--- config.mk ---
export PLATFORM = ihp-sg13g2
export DESIGN_NAME = vec_alu_core_flat
export DESIGN_NICKNAME = d
export VERILOG_FILES = /design/src/rtl/vec_alu_pkg.sv /design/src/rtl/vec_alu_core_if.sv /design/src/rtl/vec_alu_pixel_lane.sv /design/src/rtl/vec_alu_core.sv /design/src/flat_wrapper.sv
export SDC_FILE = /design/constraint.sdc
export NUM_CORES = 2
export LEC_CHECK = 0
export ABC_AREA = 1
export BUFFER_PORTS_ARGS = -buffer_cell sg13g2_buf_2
export CORE_MARGIN = 22
export CORE_UTILIZATION = 57
export DETAILED_ROUTE_END_ITERATION = 7
export GPL_ROUTABILITY_DRIVEN = 0
export GPL_TIMING_DRIVEN = 0
export PLACE_DENSITY = 0.81
export SKIP_LAST_GASP = 1
export SLEW_MARGIN = 10
export SYNTH_ARGS = -nofsm -noshare
export SYNTH_HDL_FRONTEND = slang
export SYNTH_SLANG_ARGS = --single-unit
--- constraint.sdc ---
create_clock -name clk -period 4.9 [get_ports clk]
set_input_delay 0 -clock clk [delete_from_list [all_inputs] [get_ports clk]]
set_output_delay 0 -clock clk [all_outputs]
set_load 0.03 [all_outputs]
--- src/rtl/vec_alu_pkg.sv ---
// Shared types and constants for the 4-lane vector ALU.
// The optional alpha-lane passthrough is enabled by defining VALU_ALPHA_EN.
package vec_alu_pkg;

  localparam int unsigned LANES     = 4;
  localparam int unsigned LANE_W    = 32;
  localparam int unsigned PIX_W     = 8;
  localparam int unsigned PIX_MAX   = 255;
  localparam int unsigned PROD_W    = 2 * PIX_W;
  localparam int unsigned VEC_W     = LANES * LANE_W;
  localparam int unsigned PIX_LANES = 3;

  // Vx control word layout: {k, M1, M2}
  localparam int unsigned VX_W      = 56;
  localparam int unsigned VX_K_LSB  = 48;
  localparam int unsigned VX_M1_LSB = 24;
  localparam int unsigned VX_M2_LSB = 0;

  typedef enum logic [2:0] {
    OP_ADD   = 3'b000,
    OP_VOPG  = 3'b001,
    OP_VOPA  = 3'b010,
    OP_SUB   = 3'b011,
    OP_AND   = 3'b100,
    OP_OR    = 3'b101,
    OP_XOR   = 3'b110,
    OP_PASSB = 3'b111
  } alu_op_e;

  // Clamp a 16-bit product to the pixel range
  function automatic logic [PIX_W-1:0] sat_pix(input logic [PROD_W-1:0] v);
    if (v > PROD_W'(PIX_MAX)) begin
      return PIX_W'(PIX_MAX);
    end
    return v[PIX_W-1:0];
  endfunction

endpackage

--- src/rtl/vec_alu_core_if.sv ---
// Operand/result bundle between the vector issue logic and vec_alu_core.
interface vec_alu_core_if;
  import vec_alu_pkg::*;

  logic                in_valid;
  logic                vc_sub;
  alu_op_e             alu_op;
  logic [VEC_W-1:0]    input_a;
  logic [VEC_W-1:0]    input_b;
  logic [VX_W-1:0]     vx;
  logic [VEC_W-1:0]    out;
  logic                out_valid;

  modport master (
    output in_valid, vc_sub, alu_op, input_a, input_b, vx,
    input  out, out_valid
  );

  modport slave (
    input  in_valid, vc_sub, alu_op, input_a, input_b, vx,
    output out, out_valid
  );

endinterface

--- src/rtl/vec_alu_pixel_lane.sv ---
// Combinational vopg/vopa datapath for one 8-bit colour lane.
module vec_alu_pixel_lane
  import vec_alu_pkg::*;
(
  input  logic [PIX_W-1:0] a_i,
  input  logic [PIX_W-1:0] b_i,
  input  logic [PIX_W-1:0] k_i,
  input  logic             m1_i,
  input  logic             m2_i,
  input  logic             vc_sub_i,
  input  alu_op_e          op_i,
  output logic [PIX_W-1:0] res_o_c
);

  logic [PROD_W-1:0] prod_ak;
  logic [PROD_W-1:0] prod_kd;
  logic [PIX_W-1:0]  a_div10;
  logic [PIX_W-1:0]  a_modk;
  logic [PIX_W-1:0]  vopg_res;
  logic [PIX_W-1:0]  vopa_res;

  // vopg: mask code {M1 bit, M2 bit} picks gain, decimated gain, modulo or zero
  always_comb begin
    prod_ak  = PROD_W'(a_i) * PROD_W'(k_i);
    a_div10  = a_i / PIX_W'(10);
    prod_kd  = PROD_W'(k_i) * PROD_W'(a_div10);
    a_modk   = (k_i == '0) ? a_i : (a_i % k_i);
    vopg_res = '0;
    case ({m1_i, m2_i})
      2'b11:   vopg_res = sat_pix(prod_ak);
      2'b01:   vopg_res = sat_pix(prod_kd);
      2'b10:   vopg_res = a_modk;
      default: vopg_res = '0;
    endcase
  end

  // vopa: min, or subtract clamped at zero
  always_comb begin
    vopa_res = '0;
    if (vc_sub_i) begin
      vopa_res = (a_i > b_i) ? (a_i - b_i) : '0;
    end else begin
      vopa_res = (a_i < b_i) ? a_i : b_i;
    end
  end

  always_comb begin
    res_o_c = '0;
    if (op_i == OP_VOPG) begin
      res_o_c = vopg_res;
    end else if (op_i == OP_VOPA) begin
      res_o_c = vopa_res;
    end
  end

endmodule

--- src/rtl/vec_alu_core.sv ---
// Registered 4-lane SIMD ALU: element-wise integer ops plus vopg/vopa pixel ops.
// Define VALU_ALPHA_EN to pass lane 3 of A through for pixel ops instead of zeroing it.
module vec_alu_core
  import vec_alu_pkg::*;
(
  input logic           clk,
  input logic           rst_n,
  vec_alu_core_if.slave bus
);

  logic [VEC_W-1:0] pix_vec;
  logic [VEC_W-1:0] out_d;
  logic [VEC_W-1:0] out_q;
  logic             out_valid_q;

  // Colour lanes 0..2 share k; each lane decodes bit 0 of its own mask bytes
  for (genvar l = 0; l < PIX_LANES; l++) begin : g_pix
    logic [PIX_W-1:0] lane_res;

    vec_alu_pixel_lane u_lane (
      .a_i      (bus.input_a[l*LANE_W +: PIX_W]),
      .b_i      (bus.input_b[l*LANE_W +: PIX_W]),
      .k_i      (bus.vx[VX_K_LSB +: PIX_W]),
      .m1_i     (bus.vx[VX_M1_LSB + l*PIX_W]),
      .m2_i     (bus.vx[VX_M2_LSB + l*PIX_W]),
      .vc_sub_i (bus.vc_sub),
      .op_i     (bus.alu_op),
      .res_o_c  (lane_res)
    );

    assign pix_vec[l*LANE_W +: LANE_W] = LANE_W'(lane_res);
  end

`ifdef VALU_ALPHA_EN
  assign pix_vec[PIX_LANES*LANE_W +: LANE_W] = bus.input_a[PIX_LANES*LANE_W +: LANE_W];
`else
  assign pix_vec[PIX_LANES*LANE_W +: LANE_W] = '0;
`endif

  // Result mux; add/sub are per lane so carries never cross lane boundaries
  always_comb begin
    out_d = '0;
    case (bus.alu_op)
      OP_ADD: begin
        for (int l = 0; l < LANES; l++) begin
          out_d[l*LANE_W +: LANE_W] = bus.input_a[l*LANE_W +: LANE_W]
                                    + bus.input_b[l*LANE_W +: LANE_W];
        end
      end
      OP_SUB: begin
        for (int l = 0; l < LANES; l++) begin
          out_d[l*LANE_W +: LANE_W] = bus.input_a[l*LANE_W +: LANE_W]
                                    - bus.input_b[l*LANE_W +: LANE_W];
        end
      end
      OP_VOPG,
      OP_VOPA:  out_d = pix_vec;
      OP_AND:   out_d = bus.input_a & bus.input_b;
      OP_OR:    out_d = bus.input_a | bus.input_b;
      OP_XOR:   out_d = bus.input_a ^ bus.input_b;
      OP_PASSB: out_d = bus.input_b;
      default:  out_d = '0;
    endcase
  end

  // Output register updates every cycle; valid just tracks in_valid
  always_ff @(posedge clk or negedge rst_n) begin
    if (!rst_n) begin
      out_q       <= '0;
      out_valid_q <= 1'b0;
    end else begin
      out_q       <= out_d;
      out_valid_q <= bus.in_valid;
    end
  end

  assign bus.out       = out_q;
  assign bus.out_valid = out_valid_q;

endmodule

--- src/flat_wrapper.sv ---
// flat-port wrapper written by rule: the top's interface ports become plain ports
module vec_alu_core_flat import vec_alu_pkg::*;
  (clk, rst_n, bus_in_valid, bus_vc_sub, bus_alu_op, bus_input_a, bus_input_b, bus_vx, bus_out, bus_out_valid);
  vec_alu_core_if bus_i ();
  input logic clk;
  input logic rst_n;
  input wire logic [$bits(bus_i.in_valid)-1:0] bus_in_valid;
  input wire logic [$bits(bus_i.vc_sub)-1:0] bus_vc_sub;
  input wire logic [$bits(bus_i.alu_op)-1:0] bus_alu_op;
  input wire logic [$bits(bus_i.input_a)-1:0] bus_input_a;
  input wire logic [$bits(bus_i.input_b)-1:0] bus_input_b;
  input wire logic [$bits(bus_i.vx)-1:0] bus_vx;
  output wire logic [$bits(bus_i.out)-1:0] bus_out;
  output wire logic [$bits(bus_i.out_valid)-1:0] bus_out_valid;
  assign bus_i.in_valid = bus_in_valid;
  assign bus_i.vc_sub = bus_vc_sub;
  assign bus_i.alu_op = bus_alu_op;
  assign bus_i.input_a = bus_input_a;
  assign bus_i.input_b = bus_input_b;
  assign bus_i.vx = bus_vx;
  assign bus_out = bus_i.out;
  assign bus_out_valid = bus_i.out_valid;
  vec_alu_core u_core (.clk(clk), .rst_n(rst_n), .bus(bus_i));
endmodule
# [Yosys cells after proc, flatten, opt, wreduce, memory -nomap -nowiden]
# Index checks and enable logic that the tools add are counted.
# Widths: inputs -> output; s select.
[totals] reg_bits=129 word_cells=105
[classes] addsub=11 multipliers=6 n_div=6 n_lt_le_gt_ge=12 eq_ne=16 muxes=46 n_bitwise=3 reduce_logical=3
[ops] cell="$pmux 128 s7" count=1
[ops] cell="$mux 8" count=30
[ops] cell="$add 32x32->32" count=4
[ops] cell="$and 128x128->128" count=1
[ops] cell="$or 128x128->128" count=1
[ops] cell="$sub 32x32->32" count=4
[ops] cell="$xor 128x128->128" count=1
[ops] cell="$gt 16x8->1 const B" count=6
[ops] cell="$mul 8x8->16" count=6
[ops] cell="$pmux 8 s3" count=3
[ops] cell="$div 8x4->8 const B" count=3
[ops] cell="$gt 8x8->1" count=3
[ops] cell="$lt 8x8->1" count=3
[ops] cell="$mod 8x8->8" count=3
[ops] cell="$sub 8x8->8" count=3
[ops] cell="$eq 2x2->1 const B" count=6
[ops] cell="$eq 3x3->1 const B" count=4
[ops] cell="$mux 1" count=12
[ops] cell="$logic_not 8->1" count=1
[ops] cell="$eq 2x1->1 const B" count=3
[ops] cell="$eq 3x2->1 const B" count=2
[ops] cell="$eq 3x1->1 const B" count=1
[ops] cell="$logic_not 3->1" count=1
[ops] cell="$reduce_or 2->1" count=1

# [Logic depth before layout (Yosys ltp)]
[depth] depth_word=9 ltp_mapped=75

# [Modules after synthesis]
# Synthesis repeated with hierarchy kept, for this count alone.
[hier_totals] hier_cells=5527 hier_area_um2=54830.9
[by_module_without_submodules] module="vec_alu_core" n_inst=1 cells_each=2823 area_each_um2=30031.6 seq_area_each_um2=6319.6
[by_module_without_submodules] module="vec_alu_pixel_lane at u_core.g_pix[0].u_lane ..." n_inst=2 cells_each=899 area_each_um2=8258.5 seq_area_each_um2=0.0
[by_module_without_submodules] module="vec_alu_pixel_lane at u_core.g_pix[2].u_lane" n_inst=1 cells_each=906 area_each_um2=8282.2 seq_area_each_um2=0.0

# [Worst setup path before layout]
# OpenSTA, ideal clock, no wires.
[synth_path] path_kind="input port to flip-flop" from="in bus_vx[53]" to="reg u_core.out_q[67], in the netlist u_core.bus.out[67]" setup_ps=117 t_arrival_ps=4559 t_required_ps=4783 setup_slack_ps=224 path_stages=70 n_path_buf=9 path_cell_list="buf_4 inv_2 buf_8 nand3_1 buf_2 nor3_2 nand2_2 nand2_2 inv_2 a21oi_2 nand2_2 nor2_1 xnor2_1 nand2_2 a21oi_2 nor2_2 nor2b_1 nor2_2 [34 not listed] o21ai_1 xnor2_1 nand3_1 nand2_2 nand2_2 nand2_2 nand2_2 nand2_2 nand2_1 nand2_2 buf_8 nand2_2 buf_8 nand2_1 nand3_1 nand2_1 nand2_2 nand2_1"
[synth_via] elab_chain_len=8 elab_cells_between_ends=16 classes_between="mul (2); div (1); order compare (2); mux (10); reduce/logical (1)"
[synth_lines] item="from (decl)" line_no="flat_wrapper.sv:12" source="input wire logic [$bits(bus_i.vx)-1:0] bus_vx;"
[synth_lines] item="parallel branches: the longest is 5 deep, another holds $mod 8x8->8"
[synth_lines] item="$pmux 8 s3 *" line_no="vec_alu_pixel_lane.sv:29" source="case ({m1_i, m2_i})"
[synth_lines] item="$mux 8 *" line_no="vec_alu_pixel_lane.sv:49" source="if (op_i == OP_VOPG) begin"
[synth_lines] item="$pmux 128 s7 *" line_no="vec_alu_core.sv:43" source="case (bus.alu_op)"
[synth_lines] item="named net u_core.out_d[67]" line_no="vec_alu_core.sv:12" source="logic [VEC_W-1:0] out_d;"
[synth_lines] item="to (signal assigned)" line_no="vec_alu_core.sv:72" source="out_q <= out_d;"
[synth_lines] item="to (decl)" line_no="vec_alu_core.sv:13" source="logic [VEC_W-1:0] out_q;"
# Mark *: on every way through the listed nets, which the timed path passes. The select of a mux whose other input is x is not followed.

# [Worst setup path in the final report]
[layout_path] from="in bus_vx[54]" to="reg u_core.out_q[1], in the netlist u_core.bus.out[1]"
# The elaborated chain is that of the path after synthesis.

==> results.json <==
{
  "worstHoldStart": "bus_input_b[10]",
  "wl_metal2_um": 79400,
  "n_antenna_cell": 0,
  "synth_top_area_share_pct": 13.2,
  "grt_overflow_total": 0,
  "cts_tree": "built",
  "hold_path.class": "input port to register",
  "rsz0062_at_grt": "yes",
  "hold_viol": 0,
  "worstHoldPathCells": 3,
  "hpwl_um": 141000,
  "firstDrtPassIters": 8,
  "drcViolationCount": 0,
  "setup_slack_ps": -1620,
  "num_vias": 45500,
  "drive_gt1_share_pct": 11.1,
  "port_buffers": 193,
  "cp.required_ps": 5080,
  "rows": 80,
  "finalSetupViolations": 28,
  "initial_core_util_pct": 57.4,
  "fin_hold_ws_ps": 17.5,
  "power_uw": 7530,
  "power.leakage_uw": 2.07,
  "drt_iter0_drc": 5643,
  "cts.sinks": 129,
  "min_to": "u_core.bus.out[10]",
  "die_h_um": 348,
  "synth_cell_types": 37,
  "worst_setup_path_end_kind": "register",
  "htreeDepth": 5,
  "ys_ff_latch": 129,
  "maxSlewHeadroom_pct": 83.1,
  "tap_cells": 0,
  "synthesis.area_sq_mm": 0.0528,
  "synth_nets": 5611,
  "powerDensity_mw_per_mm2": 112,
  "yosysWarnings": 1,
  "final.setup.tns_ps": -32090,
  "max_stage_delay_ps": 250,
  "wl_per_cell_um": 31.9,
  "area_growth_pct": 28.0,
  "final_cell_mix": "1205 x buf_1, 885 x nand2_1, 486 x a21oi_1, 462 x nor2_1, 449 x o21ai_1",
  "ir_drop_uv": 4590,
  "cts.clk_slew.worst_paths_ps": 20,
  "nets": 6908,
  "root_buffer": "buf_16",
  "setup.worst_path.start_class": "input port",
  "core_sq_mm": 0.0919,
  "grt_pass1_wl_um": 283000,
  "cp_max_fo": 7,
  "syn_area_per_cell_sq_um": 9.97,
  "yosys_most_used_dff": "dfrbpq_1",
  "ys_seq_area_share_pct": 12.0,
  "dp_worst_setup_slack_ps": -1460,
  "drv_fanout": 1,
  "critPathKind": "input port to register",
  "final_common_cell": "buf_1",
  "grt_antenna_before_repair": 0,
  "fp.dieArea_sq_mm": 0.121,
  "postRouteAntennaNets": 0,
  "wirelength_um": 210000,
  "synth_top_area_cell": "nand2_1",
  "worst_pin_slew_ps": 423,
  "via_per_inst": 6.90,
  "grt_pass1_vias": 38200,
  "io_pins": 448,
  "report.final.slew_viol_count": 0,
  "cp_common_cell": "buf_1",
  "cp.arrival_ps": 6710,
  "wl_metal3_um": 76100,
  "die_w_um": 348,
  "status": "finished with violations",
  "grt_max_degree": 17,
  "netlist_instances": 5292,
  "fin_crit_ps": 6520,
  "period_share_pct": 133,
  "drv_cap": 0,
  "fmax_ghz": 0.153,
  "violations": "max-fanout violations, negative setup slack",
  "wl_metal4_um": 51700,
  "numCtsBuffers": 49,
  "synth_area_leaders": "nand2_1 13%, dfrbpq_1 12%, xnor2_1 11%",
  "crit_slowest_cell": "nor2_1",
  "globalRouteTotalUtil_pct": 20.2,
  "cts_buffer_depth": 3
}
[repair_timing]
| item | 4_1_cts | 5_1_grt |
|---|---|---|
| setup endpoints to repair | 51 | 47 |
| setup buffers | 488 | 191 |
| pin swaps | 84 | 140 |
| resized for setup | 127 | 132 |
| endpoints found under the hold margin | 103 | 1 |
| hold buffers | 217 | 1 |
[per-layer routing]
metal / up-vias / GRT usage [%] / part of all wire [%]
Metal3: 5377 / 27.3 / 36
Metal1: 19600 / - / -
Metal2: 19900 / 47.1 / 38
Metal4: 534 / 9.35 / 25
Metal5: - / 0.132 / 1.4
[power by group]
group          switching (uW)  internal, uW
registers                46.0          1610
clock network             556          1450
logic                    2290          1570
[worst max-delay path by stage]
stage | from | end | slack (ps) | depth (start not counted)
2_1_floorplan | bus_vx[53] | u_core.bus.out[67] | 220 | 70
3_3_place_gp | bus_vx[53] | u_core.bus.out[35] | -650 | 64
3_5_place_dp | bus_vx[53] | u_core.bus.out[3] | -1460 | 71
4_1_cts | bus_vx[55] | u_core.bus.out[3] | -90 | 73
5_1_grt | bus_vx[51] | u_core.bus.out[1] | -1560 | 73
6_report | bus_vx[54] | u_core.bus.out[1] | -1620 | 75
[cell type report]
class                           instances  area, sq um
Buffer                                496         4070
Clock buffer                           49         2220
Clock inverter                          1         5.44
Fill cell                            4210        24400
Inverter                              443         2470
Multi-Input combinational cell       4213        40400
Sequential cell                       129         6320
Timing Repair Buffer                 1257        12000
[cell families (layout without fill, tap and decap cells)]
kind of cell,Yosys count,after routing,synth area share [%]
simple gates,2506,2506,39.3
compound gates,1143,1143,20.7
buf+inv,950,2246,12.5
xor+xnor,563,563,15.5
flops,129,129,12.0
mux,1,1,0.0344
[worst max-delay path: cells and delay by family]
family | cells | cell delay, ps
AND/OR/NAND/NOR | 38 | 3250
buffers and inverters | 30 | 2560
AO/OA/AOI/OAI | 5 | 560
XOR/XNOR | 2 | 300
[cells in the mapped netlist (45+ instances only)]
cell      number
nand2_1      959
a21oi_1      522
nor2_1       483
o21ai_1      449
buf_1        435
inv_1        433
xnor2_1      384
nand3_1      308
xor2_1       179
nand2b_1     169
nand2_2      134
dfrbpq_1     129
nor2b_1      129
a22oi_1      100
or2_1         91
and2_1        72
nand4_1       45
[state kept, by name, summed over array words and instances (netlist names)]
signal,count
u_core.bus.out_valid,1
u_core.bus.out,128
[per-stage QoR]
step,cells,instance area (sq um),util [%]
after floorplan,5292,52800,-
after global placement,5485,54500,59.3
after detailed placement,5695,56000,61.0
final,6588,67500,73.5
after CTS,6435,65800,71.6
after global routing,6588,67500,73.5
(Power assumes the default switching activity.)
